`config.mk`:
```
export PLATFORM = asap7
export DESIGN_NAME = eb1_dccm_arb
export DESIGN_NICKNAME = d
export VERILOG_FILES = /design/src/rtl/eb1_dccm_arb_pkg.sv /design/src/rtl/eb1_dccm_byte_merge.sv /design/src/rtl/eb1_dccm_arb.sv
export SDC_FILE = /design/constraint.sdc
export NUM_CORES = 1
export LEC_CHECK = 0
export ABC_AREA = 1
export BUFFER_PORTS_ARGS = -buffer_cell BUFx4_ASAP7_75t_R
export CAP_MARGIN = 20
export CORE_AREA = 1 1 13.1 22.3
export CORNER = BC
export CTS_CLUSTER_SIZE = 25
export DETAILED_ROUTE_END_ITERATION = 7
export DIE_AREA = 0 0 14.1 23.3
export GPL_ROUTABILITY_DRIVEN = 0
export PLACE_DENSITY = 0.9
export SETUP_SLACK_MARGIN = 15.0
export SYNTH_ARGS = -nofsm -noshare
export SYNTH_HDL_FRONTEND = slang
export SYNTH_SLANG_ARGS = --single-unit
export TNS_END_PERCENT = 5
```
`constraint.sdc`:
```
# times in ps, capacitances in fF
create_clock -name clk -period 286 [get_ports clk]
set_input_delay 42.9 -clock clk [delete_from_list [all_inputs] [get_ports clk]]
set_output_delay 42.9 -clock clk [all_outputs]
set_load 1 [all_outputs]
```
`src/rtl/eb1_dccm_arb_pkg.sv`:
```
// Shared types for the DCCM port arbiter.
//   eb1_dccm_arb_req_pkt_t : request attributes captured for an RMW sequence
//   eb1_dccm_arb_state_t   : arbiter FSM states
//   OWN_LSU / OWN_DMA      : 1-bit owner tag for in-flight reads
//   word_align()           : clears byte-offset bits of a DCCM address
package eb1_dccm_arb_pkg;

    localparam int unsigned ARB_ADDR_W = 16;
    localparam int unsigned ARB_DATA_W = 32;
    localparam int unsigned ARB_BE_W   = ARB_DATA_W / 8;

    typedef struct packed {
        logic                  we;
        logic [ARB_ADDR_W-1:0] addr;
        logic [ARB_DATA_W-1:0] wdata;
        logic [ARB_BE_W-1:0]   wbe;
    } eb1_dccm_arb_req_pkt_t;

    typedef enum logic [1:0] {
        IDLE   = 2'd0,
        RMW_RD = 2'd1,
        RMW_WR = 2'd2
    } eb1_dccm_arb_state_t;

    localparam logic OWN_LSU = 1'b0;
    localparam logic OWN_DMA = 1'b1;

    // DCCM is word-addressed; bits [1:0] never reach the macro.
    function automatic logic [ARB_ADDR_W-1:0] word_align(input logic [ARB_ADDR_W-1:0] addr);
        return {addr[ARB_ADDR_W-1:2], 2'b00};
    endfunction

endpackage

```
`src/rtl/eb1_dccm_byte_merge.sv`:
```
// Per-byte select between new and old data (shared with the ECC scrub path).
//   new_data : bytes taken where be[i] is set
//   old_data : bytes taken where be[i] is clear
//   be       : byte enables, one per byte
//   merged_c : combinational merged word
module eb1_dccm_byte_merge #(
    parameter int unsigned DATA_W = 32
) (
    input  logic [DATA_W-1:0]   new_data,
    input  logic [DATA_W-1:0]   old_data,
    input  logic [DATA_W/8-1:0] be,
    output logic [DATA_W-1:0]   merged_c
);

    localparam int unsigned BE_W = DATA_W / 8;

    for (genvar i = 0; i < BE_W; i++) begin : g_byte
        assign merged_c[8*i +: 8] = be[i] ? new_data[8*i +: 8] : old_data[8*i +: 8];
    end

endmodule

```
`src/rtl/eb1_dccm_arb.sv`:
```
// DCCM lo-port arbiter between the LSU and the DMA slave.
//   LSU has fixed priority; a starvation counter forces a DMA grant once a
//   pending DMA request has been refused DMA_MAX_WAIT times. Partial writes
//   run as a read, merge-and-write, turnaround-bubble sequence.
// Ports:
//   clk, rst                         : clock, async active-high reset
//   lsu_* / dma_*                    : requester channels (req/gnt handshake,
//                                      read data returned one cycle after gnt)
//   dccm_rden/wren, *_addr_lo, data  : DCCM macro lo-port (read data lags rden by 1)
//   arb_busy                         : FSM is inside an RMW sequence
// The RMW packet type is sized by the package widths, so DCCM_BITS and DATA_W
// are expected to stay at ARB_ADDR_W / ARB_DATA_W.
module eb1_dccm_arb
    import eb1_dccm_arb_pkg::*;
#(
    parameter int unsigned DCCM_BITS    = ARB_ADDR_W,
    parameter int unsigned DATA_W       = ARB_DATA_W,
    parameter int unsigned DMA_MAX_WAIT = 8
) (
    input  logic                   clk,
    input  logic                   rst,

    input  logic                   lsu_req,
    input  logic                   lsu_we,
    input  logic [DCCM_BITS-1:0]   lsu_addr,
    input  logic [DATA_W-1:0]      lsu_wdata,
    input  logic [DATA_W/8-1:0]    lsu_wbe,
    output logic                   lsu_gnt,
    output logic                   lsu_rvalid,
    output logic [DATA_W-1:0]      lsu_rdata,

    input  logic                   dma_req,
    input  logic                   dma_we,
    input  logic [DCCM_BITS-1:0]   dma_addr,
    input  logic [DATA_W-1:0]      dma_wdata,
    input  logic [DATA_W/8-1:0]    dma_wbe,
    output logic                   dma_gnt,
    output logic                   dma_rvalid,
    output logic [DATA_W-1:0]      dma_rdata,

    output logic                   dccm_rden,
    output logic                   dccm_wren,
    output logic [DCCM_BITS-1:0]   dccm_rd_addr_lo,
    output logic [DCCM_BITS-1:0]   dccm_wr_addr_lo,
    output logic [DATA_W-1:0]      dccm_wr_data_lo,
    input  logic [DATA_W-1:0]      dccm_rd_data_lo,

    output logic                   arb_busy
);

    localparam int unsigned BE_W  = DATA_W / 8;
    localparam int unsigned CNT_W = 8;
    localparam logic [CNT_W-1:0] MAX_WAIT = CNT_W'(DMA_MAX_WAIT);

    eb1_dccm_arb_state_t   state, state_nxt;
    eb1_dccm_arb_req_pkt_t lsu_pkt, dma_pkt, win_pkt, rmw_pkt;

    logic [CNT_W-1:0]  starve_cnt;
    logic              rd_pending;
    logic              rd_owner;
    logic              rd_issue;
    logic              rmw_start;
    logic [DATA_W-1:0] lsu_rdata_q;
    logic [DATA_W-1:0] dma_rdata_q;
    logic [DATA_W-1:0] merged;

    // Pack requester attributes into the shared packet shape.
    assign lsu_pkt = '{we:    lsu_we,
                       addr:  ARB_ADDR_W'(lsu_addr),
                       wdata: ARB_DATA_W'(lsu_wdata),
                       wbe:   ARB_BE_W'(lsu_wbe)};
    assign dma_pkt = '{we:    dma_we,
                       addr:  ARB_ADDR_W'(dma_addr),
                       wdata: ARB_DATA_W'(dma_wdata),
                       wbe:   ARB_BE_W'(dma_wbe)};
    assign win_pkt = dma_gnt ? dma_pkt : lsu_pkt;

    eb1_dccm_byte_merge #(
        .DATA_W (DATA_W)
    ) u_merge (
        .new_data (DATA_W'(rmw_pkt.wdata)),
        .old_data (dccm_rd_data_lo),
        .be       (BE_W'(rmw_pkt.wbe)),
        .merged_c (merged)
    );

    // State register.
    always_ff @(posedge clk or posedge rst) begin
        if (rst) begin
            state <= IDLE;
        end else begin
            state <= state_nxt;
        end
    end

    // Arbitration, next state and DCCM port drive.
    always_comb begin
        state_nxt       = state;
        lsu_gnt         = 1'b0;
        dma_gnt         = 1'b0;
        dccm_rden       = 1'b0;
        dccm_wren       = 1'b0;
        dccm_rd_addr_lo = '0;
        dccm_wr_addr_lo = '0;
        dccm_wr_data_lo = '0;
        rd_issue        = 1'b0;
        rmw_start       = 1'b0;

        // Grants only in IDLE; a starved DMA overrides LSU priority.
        if (!rst && (state == IDLE)) begin
            if (dma_req && (starve_cnt == MAX_WAIT)) begin
                dma_gnt = 1'b1;
            end else if (lsu_req) begin
                lsu_gnt = 1'b1;
            end else if (dma_req) begin
                dma_gnt = 1'b1;
            end
        end

        case (state)
            IDLE: begin
                if (lsu_gnt || dma_gnt) begin
                    if (!win_pkt.we) begin
                        dccm_rden       = 1'b1;
                        dccm_rd_addr_lo = DCCM_BITS'(word_align(win_pkt.addr));
                        rd_issue        = 1'b1;
                    end else if (&win_pkt.wbe) begin
                        dccm_wren       = 1'b1;
                        dccm_wr_addr_lo = DCCM_BITS'(word_align(win_pkt.addr));
                        dccm_wr_data_lo = DATA_W'(win_pkt.wdata);
                    end else if (|win_pkt.wbe) begin
                        // Partial write: fetch the old word first.
                        dccm_rden       = 1'b1;
                        dccm_rd_addr_lo = DCCM_BITS'(word_align(win_pkt.addr));
                        rmw_start       = 1'b1;
                        state_nxt       = RMW_RD;
                    end
                    // wbe == 0 write: accepted, no DCCM access.
                end
            end
            RMW_RD: begin
                dccm_wren       = rmw_pkt.we;
                dccm_wr_addr_lo = DCCM_BITS'(word_align(rmw_pkt.addr));
                dccm_wr_data_lo = merged;
                state_nxt       = RMW_WR;
            end
            RMW_WR: begin
                // Turnaround bubble after the merged write.
                state_nxt = IDLE;
            end
            default: begin
                state_nxt = IDLE;
            end
        endcase
    end

    // RMW capture, read-owner tracking and starvation counter.
    always_ff @(posedge clk or posedge rst) begin
        if (rst) begin
            rmw_pkt    <= '0;
            rd_pending <= 1'b0;
            rd_owner   <= OWN_LSU;
            starve_cnt <= '0;
        end else begin
            if (rmw_start) begin
                rmw_pkt <= win_pkt;
            end
            rd_pending <= rd_issue;
            if (rd_issue) begin
                rd_owner <= dma_gnt ? OWN_DMA : OWN_LSU;
            end
            if (dma_gnt || !dma_req) begin
                starve_cnt <= '0;
            end else if (starve_cnt != MAX_WAIT) begin
                starve_cnt <= starve_cnt + CNT_W'(1);
            end
        end
    end

    // Read data is steered from the macro in the return cycle and held afterwards.
    always_ff @(posedge clk or posedge rst) begin
        if (rst) begin
            lsu_rdata_q <= '0;
            dma_rdata_q <= '0;
        end else begin
            if (lsu_rvalid) begin
                lsu_rdata_q <= dccm_rd_data_lo;
            end
            if (dma_rvalid) begin
                dma_rdata_q <= dccm_rd_data_lo;
            end
        end
    end

    assign lsu_rvalid = rd_pending && (rd_owner == OWN_LSU);
    assign dma_rvalid = rd_pending && (rd_owner == OWN_DMA);
    assign lsu_rdata  = lsu_rvalid ? dccm_rd_data_lo : lsu_rdata_q;
    assign dma_rdata  = dma_rvalid ? dccm_rd_data_lo : dma_rdata_q;
    assign arb_busy   = (state != IDLE);

endmodule

```
Word-level counts from Yosys, hierarchy flattened
Index checks and enable logic that the tools add are counted.

cells by class
  add/subtract/negate cells = 1
  equal/unequal tests = 7
  multiplexer cells = 50
  bitwise gates (word level) = 1
  reductions and logical operators = 14

operators with widths
  operator                                                                  number
  32-bit 2-to-1 mux                                                         5
  16-bit 2-to-1 mux                                                         8
  32-bit case mux with 2 select lines                                       1
  53-bit 2-to-1 mux                                                         1
  8-bit 2-to-1 mux                                                          6
  16-bit case mux with 2 select lines                                       1
  1-bit 2-to-1 mux                                                          22
  8-bit by 1-bit adder with 8-bit output (second input constant)            1
  8-bit by 4-bit == test with 1-bit output (second input constant)          1
  2-bit 2-to-1 mux                                                          4
  8-bit by 4-bit inequality test with 1-bit output (second input constant)  1
  4-bit AND reduction                                                       2
  1-bit logical AND                                                         4
  2-bit by 1-bit inequality test with 1-bit output (second input constant)  2
  2-bit inequality test (second input constant)                             2
  2-bit case mux with 2 select lines                                        1
  2-bit nonzero test                                                        2
  4-bit OR reduction                                                        1
  2-bit by 1-bit == test with 1-bit output (second input constant)          1
  1-bit logical NOT                                                         2
  2-bit logical NOT                                                         1
  1-bit logical OR                                                          2
  1-bit case mux with 2 select lines                                        1
  1-bit inverter                                                            1

storage, ports and cells
  flip-flop bits (word level) = 129
  input port bits = 142
  logic and storage cells = 83

Logic depth before layout (Yosys ltp)
Gate-level depths: netlist (run 1).

  depth in word-level cells = 11
  mapped depth = 15
  depth with buffers taken out = 11

Modules after synthesis
A second synthesis (run 1) with hierarchy kept.

second synthesis, totals
  cell total of the unflattened synthesis = 1020
  area total of the unflattened synthesis = 134.282 µm²

modules (own cells, without submodules)
  module               instances  cells an instance  area an instance (µm²)
  eb1_dccm_arb         1          916                119.352
  eb1_dccm_byte_merge  1          104                14.930

Worst setup path before layout (run 1)
OpenSTA, ideal clock, no wires.

  kind = reg2out
  from = register starve_cnt[0]
  to = output dccm_wr_data_lo[22]
  arrival time = 264.8 ps
  data required time = 243.1 ps
  slack = -21.7 ps
  cell stages (with the launch flop) = 15
  cell sequence = DFFASRHQNx1 NAND2x1 NOR2x1 AOI21x1 BUFx3 NOR2x2 NAND2x1 OA21x2 BUFx3 AND2x2 BUFx4f NAND2x1 BUFx6f BUFx6f OAI21x1

on the way
  cells in the longest elaborated chain, start to end = 10

RTL lines
  element                                     line                 RTL
  from (decl)                                 eb1_dccm_arb.sv:58   logic [CNT_W-1:0] starve_cnt;
  from (signal assigned)                      eb1_dccm_arb.sv:175  starve_cnt <= starve_cnt + CNT_W'(1);
  8-bit by 4-bit == test with 1-bit output *  eb1_dccm_arb.sv:111  if (dma_req && (starve_cnt == MAX_WAIT)) begin
  1-bit logical AND *                         eb1_dccm_arb.sv:111
  1-bit 2-to-1 mux                            eb1_dccm_arb.sv:111
  1-bit 2-to-1 mux                            eb1_dccm_arb.sv:110  if (!rst && (state == IDLE)) begin
  53-bit 2-to-1 mux                           eb1_dccm_arb.sv:76   assign win_pkt = dma_gnt ? dma_pkt : lsu_pkt;
  4-bit AND reduction                         eb1_dccm_arb.sv:127  end else if (&win_pkt.wbe) begin
  32-bit 2-to-1 mux                           eb1_dccm_arb.sv:127
  32-bit 2-to-1 mux                           eb1_dccm_arb.sv:123  if (!win_pkt.we) begin
  32-bit 2-to-1 mux *                         eb1_dccm_arb.sv:122  if (lsu_gnt || dma_gnt) begin
  32-bit case mux with 2 select lines *       eb1_dccm_arb.sv:120  case (state)
  to (decl)                                   eb1_dccm_arb.sv:45   output logic [DATA_W-1:0] dccm_wr_data_lo,

Every way passes the cells marked *; elsewhere a longest branch is shown, timed or not.

Worst setup path in the final report (run 1)
  from = register starve_cnt[0]
  to = output dccm_rd_addr_lo[7]

on the way
  cells in the longest elaborated chain, start to end = 11

RTL lines
  element                                     line                 RTL
  8-bit by 4-bit == test with 1-bit output *  eb1_dccm_arb.sv:111
  1-bit logical AND *                         eb1_dccm_arb.sv:111
  1-bit 2-to-1 mux                            eb1_dccm_arb.sv:111
  1-bit 2-to-1 mux                            eb1_dccm_arb.sv:110
  53-bit 2-to-1 mux                           eb1_dccm_arb.sv:76
  4-bit OR reduction                          eb1_dccm_arb.sv:131  end else if (|win_pkt.wbe) begin
  16-bit 2-to-1 mux                           eb1_dccm_arb.sv:131
  16-bit 2-to-1 mux                           eb1_dccm_arb.sv:127
  16-bit 2-to-1 mux                           eb1_dccm_arb.sv:123
  16-bit 2-to-1 mux *                         eb1_dccm_arb.sv:122
  16-bit 2-to-1 mux *                         eb1_dccm_arb.sv:120
  to (decl)                                   eb1_dccm_arb.sv:43   output logic [DCCM_BITS-1:0] dccm_rd_addr_lo,

Marks and branches as above.

==> out/qor.csv, run 1 <==
metric;value;unit
rows;78;
synthTopCellsByArea;DFFASRHQNx1, OAI21x1, AO21x1, NOR2x1, NAND3x1;
portBuffers;268;
antenna_left;0;
drc;0;
clock_sinks;127;
grt_pass1_vias;9728;
clk_latency;63;ps
hp-class;primary input to flop;
rsz0062_at_grt;true;
rr_startpoint;starve_cnt[0]$_DFFE_PP0P_;
finalPower;3.32;mW
yosys_warnings;1;
wl_per_cell;2.01;µm
layout_setup_ws;-63.5;ps
setup-violations-final;86;
netlist.area_leader.share;0.392;
drive_gt1_frac;0.318;
ff2ff_setup_slack;7;ps
drv_cap;0;
wl_m3;1760;µm
grt-ovfl-total;0;
internal_power;2.17;mW
maxSlewViolCount;0;
timing.rr.end;rmw_pkt[27]$_DFFE_PP0P_;
p_sw_frac;0.345;
outcome;finished, violations left;
syn_area;123;µm²
detail_route.vias_per_cell;6.29;
wirelength;3190;µm
clock_skew;4.50;ps
numCtsBuffers;17;
combPwrFrac;0.440;
synth_cell_types;26;
slew_headroom;0.520;
path_class;flop to primary output;
synth_area_per_cell;0.129;µm²
fin_crit_sh;1.22;
grt_pass1_wl;4940;µm
initial_utilization;0.484;
drtIter0Drc;152;
die_h;23.3;µm
violations;negative setup slack;
yosysSeqAreaShare;0.392;
crit_family;simple AND/OR/NAND/NOR gates;
clock_path_buffers;2;
arrival;307;ps
synth_seq_cells;127;
dp_hpwl;2490;µm
p_sw;1.14;mW
power.share.clock;0.230;
dieArea;329;µm²
die_w;14.1;µm
critPathSlowestCell;DFFASRHQNx1;
drt_pass1_iterations;4;
max_stage_delay;46;ps
worst_hold_slack;3.28;ps
seq_power_share;0.330;
core-area;254;µm²
syn2layout_area_growth;44.0;%
min_from;dccm_rd_data_lo[10];
cp_data_required_time;243;ps
clk_pin_slew;12;ps
cts_tree;done;
setup.worst_path.end_class;primary output;
powerDensity;18800;nW/µm²
nets;1556;
crit_path_start;starve_cnt[0]$_DFFE_PP0P_;
hold_viol_final;0;
crit_chain;NAND2x1 > NOR2x1 > INVx1 > OAI21x1 > AOI21x1 > NOR2x1 > BUFx3 > NOR2x1 > NAND2x1 > NAND2x2 > BUFx6f > AOI211x1 > BUFx4;
finalCriticalPeriod;349;ps
critPathLaunchType;flop;
r2r_cells;14;
pre_cts_ws;-8.13;ps
clock.fmax;2860;MHz
diodes;0;
grt_max_degree;57;
ir_drop;0.00598;V
wl_m4;273;µm
yosys.area.top_type;DFFASRHQNx1;
cp.buffers_inverters;4;
io_pins;277;
grtUsageTotal;0.119;
worst_pin_slew;153;ps
clock-root-buffer;BUFx4;
critPathMaxFanout;6;
cp-endpoint;dccm_rd_addr_lo[7];
synthCells;954;
power_leakage;100;nW
crit_top_cell;NOR2x1;
h-tree-depth;4;
vias;9953;
m2_length;987;µm
path_depth;13;
power groups by stage:
stage          Sequential (mW)  Combinational (mW)  Clock [mW]
2_1_floorplan             1.08               0.848           0
3_3_place_gp              1.08                1.36           0
3_5_place_dp              1.09                1.38           0
4_1_cts                   1.09                1.44       0.769
5_1_grt                   1.11                1.52       0.792
6_report                  1.10                1.46       0.763
timing repair:
| action | in CTS | in global routing |
|---|---|---|
| hold endpoints to repair | 1 | 15 |
| setup buffers | 17 | 2 |
| endpoints found under the setup margin | 165 | 177 |
| resized for setup | 135 | 31 |
| pin swaps | 55 | 55 |
| hold buffers | 1 | 13 |
| gates cloned | 4 | 0 |
final cells by class:
type                    count  area, µm²
clock inverters             9      0.816
tie cells                 131       5.73
fillers                  1148       76.9
repair buffers            379       42.2
clock buffers              23       4.59
inverters                 174       7.70
multi-input cells         584       63.0
well taps                 156       4.55
flip-flops and latches    127       48.1
layer usage:
metal	vias to the layer above	part of all wire	global-route usage
M2	5336	0.31	0.227
M6	0	0	0
M1	3821	-	-
M7	-	0	0
M4	168	0.086	0.0341
M5	0	0.053	0.0463
M3	628	0.55	0.272
flip-flops by register name, indices dropped and copies added, names as in the netlist:
name	cells
rd_owner	1
rmw_pkt	51
dma_rdata_q	32
state	2
lsu_rdata_q	32
rd_pending	1
starve_cnt	8
cell usage in the layout (no fill, tap or decap), types with 2 or more instances in the layout:
master | Yosys | routed
NAND2x2 | 3 | 5
INVx1 | 172 | 171
NAND3x1 | 50 | 48
BUFx4f | 1 | 88
AO21x2 | 0 | 2
BUFx12 | 0 | 3
AOI21x1 | 9 | 9
BUFx2 | 51 | 14
BUFx8 | 0 | 3
AO21x1 | 148 | 146
NAND3x2 | 0 | 2
OAI21x1 | 117 | 117
INVx3 | 1 | 6
OAI22x1 | 14 | 14
DFFASRHQNx1 | 127 | 127
NOR2x2 | 3 | 22
TIELOx1 | 1 | 4
INVx5 | 0 | 5
BUFx10 | 0 | 16
BUFx12f | 0 | 14
TIEHIx1 | 1 | 127
OA21x2 | 3 | 3
NOR2x1 | 133 | 114
BUFx3 | 11 | 56
BUFx6f | 4 | 27
BUFx4 | 0 | 181
NAND2x1 | 66 | 64
AND2x2 | 5 | 4
AOI211x1 | 14 | 14
NOR3x1 | 8 | 8
AND3x1 | 9 | 9
cells in the mapped netlist, drive strengths merged:
master,number
BUF,67
OAI22,14
NAND3,50
AOI211,14
NAND2,69
INV,174
OA211,1
AND2,5
OA21,3
AOI21,9
OAI21,117
NOR3,8
TIEHI,1
NOR2,136
OR4,1
TIELO,1
AO21,148
DFFASRHQN,127
AND3,9
worst register-to-register path: cells and delay by family (launching register included):
family	cells	stage delay [ps]
and+or+nand+nor	7	92
AOI/OAI and AO/OA	3	51
DFF	1	46
buffers and inverters	4	73
how the worst min path moves through the flow:
stage / endpoint / slack, ps / cells after the start
2_1_floorplan: rmw_pkt[52]$_DFFE_PP0P_ / 38 / 1
3_3_place_gp: rmw_pkt[52]$_DFFE_PP0P_ / 41 / 1
3_5_place_dp: rmw_pkt[52]$_DFFE_PP0P_ / 42 / 1
4_1_cts: dma_rdata_q[5]$_DFF_PP0_ / 0.1 / 2
5_1_grt: dma_rdata_q[8]$_DFF_PP0_ / 0.05 / 2
6_report: lsu_rdata_q[10]$_DFF_PP0_ / 3 / 2
through the flow:
step / cell area [µm²] / setup TNS (ps) / std cells / utilization
CTS: 174 / -3906 / 1568 / 0.687
finish: 177 / -3773 / 1583 / 0.697
global route: 177 / -4887 / 1583 / 0.697
floorplan: 129 / -482 / 1083 / -
detailed placement: 163 / -122 / 1514 / 0.643
global placement: 163 / -56.9 / 1514 / 0.643
logic make-up after synthesis:
kind of cell           share of synthesized area
and+or+nand+nor                            0.236
buffers and inverters                      0.106
DFF                                        0.392
AOI/OAI and AO/OA                          0.265
other                                   0.000713
No activity file was read; power rests on OpenSTA's default activity.
==> inputs of run 2 (changes only) <==
Settings changed: ABC_AREA 1 to 0, CORE_AREA 1 1 13.1 22.3 to 1 1 12.5 21.2, DIE_AREA 0 0 14.1 23.3 to 0 0 13.5 22.2, RECOVER_POWER set to 100, SLEW_MARGIN set to 25.
==> run 2 against run 1 <==
The run still ends with negative setup slack unresolved; maximum frequency is 3.6% higher; count of clock-buffer cells in the layout grew 3; sequential power about the same; worst hold slack lost 1.1 ps; largest power group unchanged.
==> out/qor.csv, run 2 <==
metric;value;unit;change
wl_m4;403;µm;+48%
hp-class;primary input to flop;;
combPwrFrac;0.408;;-0.032
m2_length;937;µm;-5.1%
grt_use_m2;0.262;;+0.0356
fin_crit_sh;1.18;;-0.0420
finalPower;3.16;mW;-4.7%
rsz0062_at_grt;true;;
clock.fmax;2960;MHz;+3.6%
clock-root-buffer;BUFx4;;
setup.worst_path.end_class;primary output;;
clock_path_buffers;2;;unchanged
numCtsBuffers;17;;unchanged
m3_usage;0.262;;-0.00992
critPathLaunchType;flop;;
seq_power_share;0.347;;+0.017
yosys_warnings;1;;unchanged
antenna_left;0;;unchanged
timing.rr.end;rmw_pkt[26]$_DFFE_PP0P_;;
dieArea;300;µm²;-8.8%
worst_hold_slack;2.22;ps;-1.06 ps
wl_m3;1620;µm;-7.5%
critPathSlowestCell;DFFASRHQNx1;;
hold_viol_final;0;;unchanged
core-area;229;µm²;-9.8%
worst_pin_slew;295;ps;+142 ps
ir_drop;0.00608;V;+1.5%
final_common_cell;BUFx4;;
crit_chain;AND4x1 > AND5x2 > OA211x2 > AO21x1 > AND3x2 > BUFx6f > AO32x1 > BUFx4;;
grt_max_degree;83;;+46%
vias;9878;;-0.75%
path_class;flop to primary output;;
cp.buffers_inverters;2;;-2
layout_setup_ws;-51.4;ps;+12.0 ps
grt-ovfl-total;0;;unchanged
grt_pass1_vias;9048;;-7.0%
min_from;dccm_rd_data_lo[13];;
finalCriticalPeriod;337;ps;-12.0 ps
wirelength;3230;µm;+1.3%
yosys.area.top_type;DFFASRHQNx1;;
clk_latency;62;ps;about the same
critPathMaxFanout;17;;+11
h-tree-depth;4;;unchanged
hold_depth;2;;unchanged
internal_power;2.20;mW;+1.2%
drt_pass1_iterations;5;;+1
max_stage_delay;43;ps;-3 ps
netlist.area_leader.share;0.445;;+0.0531
detail_route.vias_per_cell;7.44;;+18%
ff2ff_setup_slack;13;ps;+6 ps
globalRoutem4Util;0.0413;;+0.00725
synthCells;783;;-18%
violations;negative setup slack;;
rows;74;;-5.1%
nets;1309;;-16%
synth_cell_types;27;;+3.8%
mostFrequentLayoutCells;BUFx4, AO21x1, DFFASRHQNx1, TIEHIx1, INVx1;;
regMostFlops;rmw_pkt;;
drive_gt1_frac;0.461;;+0.143
r2r_cells;8;;-6
rr_startpoint;starve_cnt[2]$_DFFE_PP0P_;;
setup-violations-final;85;;-1.2%
drc;0;;unchanged
powerDensity;20700;nW/µm²;+10%
synth_area_per_cell;0.138;µm²;+7.3%
grtUsageTotal;0.128;;+0.00860
cts_tree;done;;
syn2layout_area_growth;41.2;%;
drtIter0Drc;262;;+72%
die_w;13.5;µm;-4.3%
clk_pin_slew;11;ps;about the same
yosysSeqAreaShare;0.445;;+0.0531
power.share.clock;0.245;;+0.015
synth.most_common_cell;AO21x1;;
outcome;finished, violations left;;
clock_skew;3.92;ps;-0.580 ps
p_sw_frac;0.304;;-0.0405
arrival;295;ps;-12 ps
largest_reg_flops;51;;unchanged
synthTopCellsByArea;DFFASRHQNx1, AO21x1, OA211x2, OR5x1, NOR2x1;;
die_h;22.2;µm;-4.7%
io_pins;277;;unchanged
largestRegisters;rmw_pkt: 51 flops, dma_rdata_q: 32 flops, lsu_rdata_q: 32 flops;;
synth_seq_cells;127;;unchanged
min_to;dma_rdata_q[13]$_DFF_PP0_;;
cp_data_required_time;243;ps;about the same
grt_most_used_layer;M2;;
power_leakage;85.3;nW;-15%
maxSlewViolCount;0;;unchanged
grt_pass1_wl;4810;µm;-2.6%
synthTopCellsByCount;AO21x1, DFFASRHQNx1, NOR2x1;;
clock_sinks;127;;unchanged
postSynth.asyncResetShare;1.00;;unchanged
drv_cap;0;;unchanged
initial_utilization;0.473;;-0.0114
p_sw;0.962;mW;-16%
synthFlopType;DFFASRHQNx1;;
portBuffers;268;;unchanged
diodes;0;;unchanged
fin_util;0.667;;-0.0297
crit_family;simple AND/OR/NAND/NOR gates;;
dp_hpwl;2320;µm;-6.6%
wl_per_cell;2.43;µm;+21%
syn_area;108;µm²;-12%
slew_headroom;0.0767;;-0.444
run 2: cell types whose count changed in the layout (fill, tap and decap cells not counted), moves of 50 or more:
cell	previous run	this run
INVx1	171	59
NAND2x1	64	5
NOR2x1	114	29
OA211x2	1	54
OAI21x1	117	4
OR5x1	0	50
run 2: logic make-up after synthesis:
group                     after synthesis  synth area share
AOI/OAI and AO/OA                     310             0.287
DFF                                   127             0.445
xor gates and xnor gates                2           0.00297
other                                   2          0.000809
buffers and inverters                 146            0.0900
and+or+nand+nor                       196             0.173
run 2: cell type report:
class / instances / area [µm²]
clock buffer: 26 / 4.97
clock inverter: 6 / 0.510
fill: 1133 / 76.1
inverter: 61 / 3.08
multi-input combinational: 509 / 52.6
sequential: 127 / 48.1
tap: 148 / 4.32
tie: 131 / 5.73
timing repair buffer: 320 / 33.3
run 2: what timing repair did:
item,CTS,global route
gates resized for setup,18,76
cloned,2,0
setup buffers,2,1
hold endpoints to repair,8,6
hold buffers,6,5
endpoints found under the setup margin,119,175
pin swaps,3,39
run 2: power groups by stage:
stage / clock [mW] / sequential, mW / combinational, mW
after global routing: 0.798 / 1.11 / 1.34
after CTS: 0.777 / 1.06 / 1.25
final: 0.774 / 1.10 / 1.29
after detailed placement: 0 / 1.08 / 1.24
after floorplan: 0 / 1.06 / 0.759
after global placement: 0 / 1.07 / 1.23
run 2: worst max-delay path by stage:
stage | startpoint | endpoint | slack (ps) | cells past startpoint
finish | starve_cnt[2]$_DFFE_PP0P_ | dccm_wr_data_lo[1] | -51 | 8
global route | starve_cnt[2]$_DFFE_PP0P_ | dccm_wr_data_lo[5] | -60 | 8
CTS | starve_cnt[2]$_DFFE_PP0P_ | dccm_wr_data_lo[0] | -51 | 8
floorplan | starve_cnt[0]$_DFFE_PP0P_ | dccm_wr_addr_lo[10] | 12 | 9
global placement | rst | dccm_rd_addr_lo[4] | -4 | 9
detailed placement | rst | dccm_rd_addr_lo[4] | -6 | 9
run 2: metal layers:
layer / vias up / part of all wire
M2: 5147 / 0.29
M1: 3502 / -
M6: 0 / 0
M5: 0 / 0.082
M7: - / 0
M3: 988 / 0.50
M4: 241 / 0.12
run 2: per-stage QoR:
step           TNS, ps  setup WS (ps)  cell area [µm²]  std cells
2_1_floorplan        0           11.8              114        912
3_3_place_gp     -94.1          -4.50              143       1280
3_5_place_dp      -200          -6.13              143       1280
4_1_cts          -2994          -51.1              149       1322
5_1_grt          -3986          -60.0              153       1328
6_report         -3220          -51.4              153       1328
==> inputs of run 3 (changes only) <==
Settings changed: BUFFER_PORTS_ARGS -buffer_cell BUFx4_ASAP7_75t_R to unset, CORE_AREA 1 1 12.5 21.2 to 1 1 11.7 19.9, DIE_AREA 0 0 13.5 22.2 to 0 0 12.7 20.9, DONT_BUFFER_PORTS set to 1, PLACE_DENSITY 0.9 to 0.87.
==> run 3 against run 2 <==
The run ends with max-capacitance violations, max-slew violations, negative setup slack unresolved; combinational power shrank 26%; utilization shrank 2.3 points; setup slack gained 14 ps; via count shrank 5.2%; register-to-register slack lost 27 ps; non-clock buffer count shrank 181; count of clock-buffer cells in the layout grew 1; cell count shrank 15%; clock skew grew 0.54 ps; critical path type unchanged.
==> out/qor.csv, run 3 (synthesis results as in run 2) <==
metric;value;unit;change
outcome;finished, violations left;;
violations;max-capacitance violations, max-slew violations, negative setup slack;;
tns;-2676;ps;+545 ps
mostFrequentLayoutCells;AO21x1, DFFASRHQNx1, TIEHIx1, BUFx2, NOR2x1;;
wl_m3;1600;µm;-1.2%
critPathSlowestCell;DFFASRHQNx1;;
nets;1128;;-14%
clock-root-buffer;BUFx4;;
wl_per_cell;2.74;µm;+13%
clock_skew;4.46;ps;+0.542 ps
grt_pass1_vias;8437;;-6.8%
largest_reg_flops;51;;unchanged
die_h;20.9;µm;-5.9%
numCtsBuffers;17;;unchanged
core-area;198;µm²;-13%
min_from;dccm_rd_data_lo[0];;
crit_path_start;starve_cnt[7]$_DFFE_PP0P_;;
critPathLaunchType;flop;;
crit_family;compound AO/OA/AOI/OAI gates;;
clk_pin_slew;11;ps;about the same
worst_pin_slew;443;ps;+147 ps
powerDensity;21700;nW/µm²;+4.8%
drive_gt1_frac;0.324;;-0.137
diodes;0;;unchanged
final_common_cell;AO21x1;;
cp_data_required_time;243;ps;about the same
regMostFlops;rmw_pkt;;
cp.buffers_inverters;1;;-1
ff2ff_setup_slack;-14;ps;-27 ps
critPathMaxFanout;33;;+16
cp-endpoint;dccm_wr_addr_lo[5];;
antenna_left;0;;unchanged
drv_cap;1;;+1
portBuffers;0;;-100%
vias;9365;;-5.2%
timing.rr.end;rmw_pkt[27]$_DFFE_PP0P_;;
wirelength;3110;µm;-3.7%
m2_length;814;µm;-13%
die_w;12.7;µm;-5.9%
h-tree-depth;4;;unchanged
grt-ovfl-total;0;;unchanged
clock_path_buffers;2;;unchanged
wl_m4;457;µm;+13%
dieArea;265;µm²;-11%
hold_viol_final;0;;unchanged
largestRegisters;rmw_pkt: 51 flops, dma_rdata_q: 32 flops, lsu_rdata_q: 32 flops;;
detail_route.vias_per_cell;8.25;;+11%
top_layer;M5;;
rsz0062_at_grt;true;;
grt_max_degree;128;;+54%
power_leakage;64.8;nW;-24%
path_class;flop to primary output;;
hp-class;primary input to flop;;
rr_startpoint;starve_cnt[7]$_DFFE_PP0P_;;
grt_pass1_wl;4570;µm;-4.9%
r2r_cells;9;;+1
dp_hpwl;2060;µm;-11%
finalCriticalPeriod;324;ps;-13.7 ps
drtIter0Drc;246;;-6.1%
layout_setup_ws;-37.7;ps;+13.7 ps
path_depth;6;;-2
arrival;281;ps;-14 ps
io_pins;277;;unchanged
cts_tree;done;;
max_stage_delay;43;ps;about the same
maxSlewViolCount;128;;+128
ir_drop;0.00995;V;+64%
fin_crit_sh;1.13;;-0.0480
slew_headroom;-0.384;;-0.461
crit_chain;AND4x1 > AND5x2 > BUFx3 > OA211x2 > AO21x1 > AO32x1;;
setup-violations-final;120;;+41%
syn2layout_area_growth;18.2;%;
pre_cts_ws;17.6;ps;+23.7 ps
clock_sinks;127;;unchanged
drt_pass1_iterations;4;;-1
drc;0;;unchanged
initial_utilization;0.545;;+0.0728
clock.fmax;3090;MHz;+4.2%
grtUsageTotal;0.137;;+0.00850
setup.worst_path.end_class;primary output;;
clk_latency;62;ps;about the same
rows;69;;-6.8%
==> run 3: cell types whose count changed in the layout (fill, tap and decap cells not counted), moves of 4 or more <==
cell | before | now
BUFx4 | 229 | 1
BUFx2 | 16 | 114
BUFx4f | 42 | 2
NOR2x1 | 29 | 66
NOR2x2 | 37 | 0
BUFx3 | 26 | 16
INVx4 | 5 | 1
==> run 3: stage by stage <==
step                power, mW  area, µm²  cells  utilization  hold slack (ps)
detailed placement       1.92        115    998        0.578             37.8
floorplan                1.82        114    912            -             37.3
finish                   2.78        128   1135        0.645             2.51
global route             2.85        128   1135        0.645           0.0929
CTS                      2.76        128   1128        0.646            0.138
global placement         1.91        115    998        0.578             37.7
==> run 3: repair_timing <==
action / CTS / global route
gates resized for setup: 15 / 13
setup buffers: 1 / 2
pin swaps: 18 / 38
hold buffers: 96 / 4
hold endpoints to repair: 72 / 14
setup endpoints to repair: 74 / 95
gates cloned: 3 / 1
==> run 3: area by class of cell <==
type | count | area, µm²
clock buffer | 27 | 4.99
inverter | 61 | 2.67
fill | 954 | 70.4
clock inverter | 3 | 0.233
multi-input combinational | 509 | 50.5
tie | 131 | 5.73
tap | 138 | 4.02
sequential | 127 | 48.1
timing repair buffer | 139 | 11.4
==> run 3: report_power, final <==
group | total [mW] | switching, mW | internal [mW]
combinational | 0.960 | 0.478 | 0.482
sequential | 1.07 | 0.111 | 0.958
clock | 0.748 | 0.266 | 0.481
==> run 3: routing by layer <==
layer / global-route usage / up-vias
M7: 0 / -
M6: 0 / 0
M3: 0.294 / 1024
M2: 0.252 / 4953
M5: 0.0629 / 0
M4: 0.0589 / 250
M1: - / 3138
==> run 3: worst min-delay path by stage <==
stage                                      endpoint  cells after the start
after global placement         rd_owner$_DFFE_PP0P_                      1
final                      dma_rdata_q[0]$_DFF_PP0_                      2
after CTS                 dma_rdata_q[20]$_DFF_PP0_                      2
after detailed placement       rd_owner$_DFFE_PP0P_                      1
after floorplan                rd_owner$_DFFE_PP0P_                      1
after global routing       dma_rdata_q[1]$_DFF_PP0_                      2
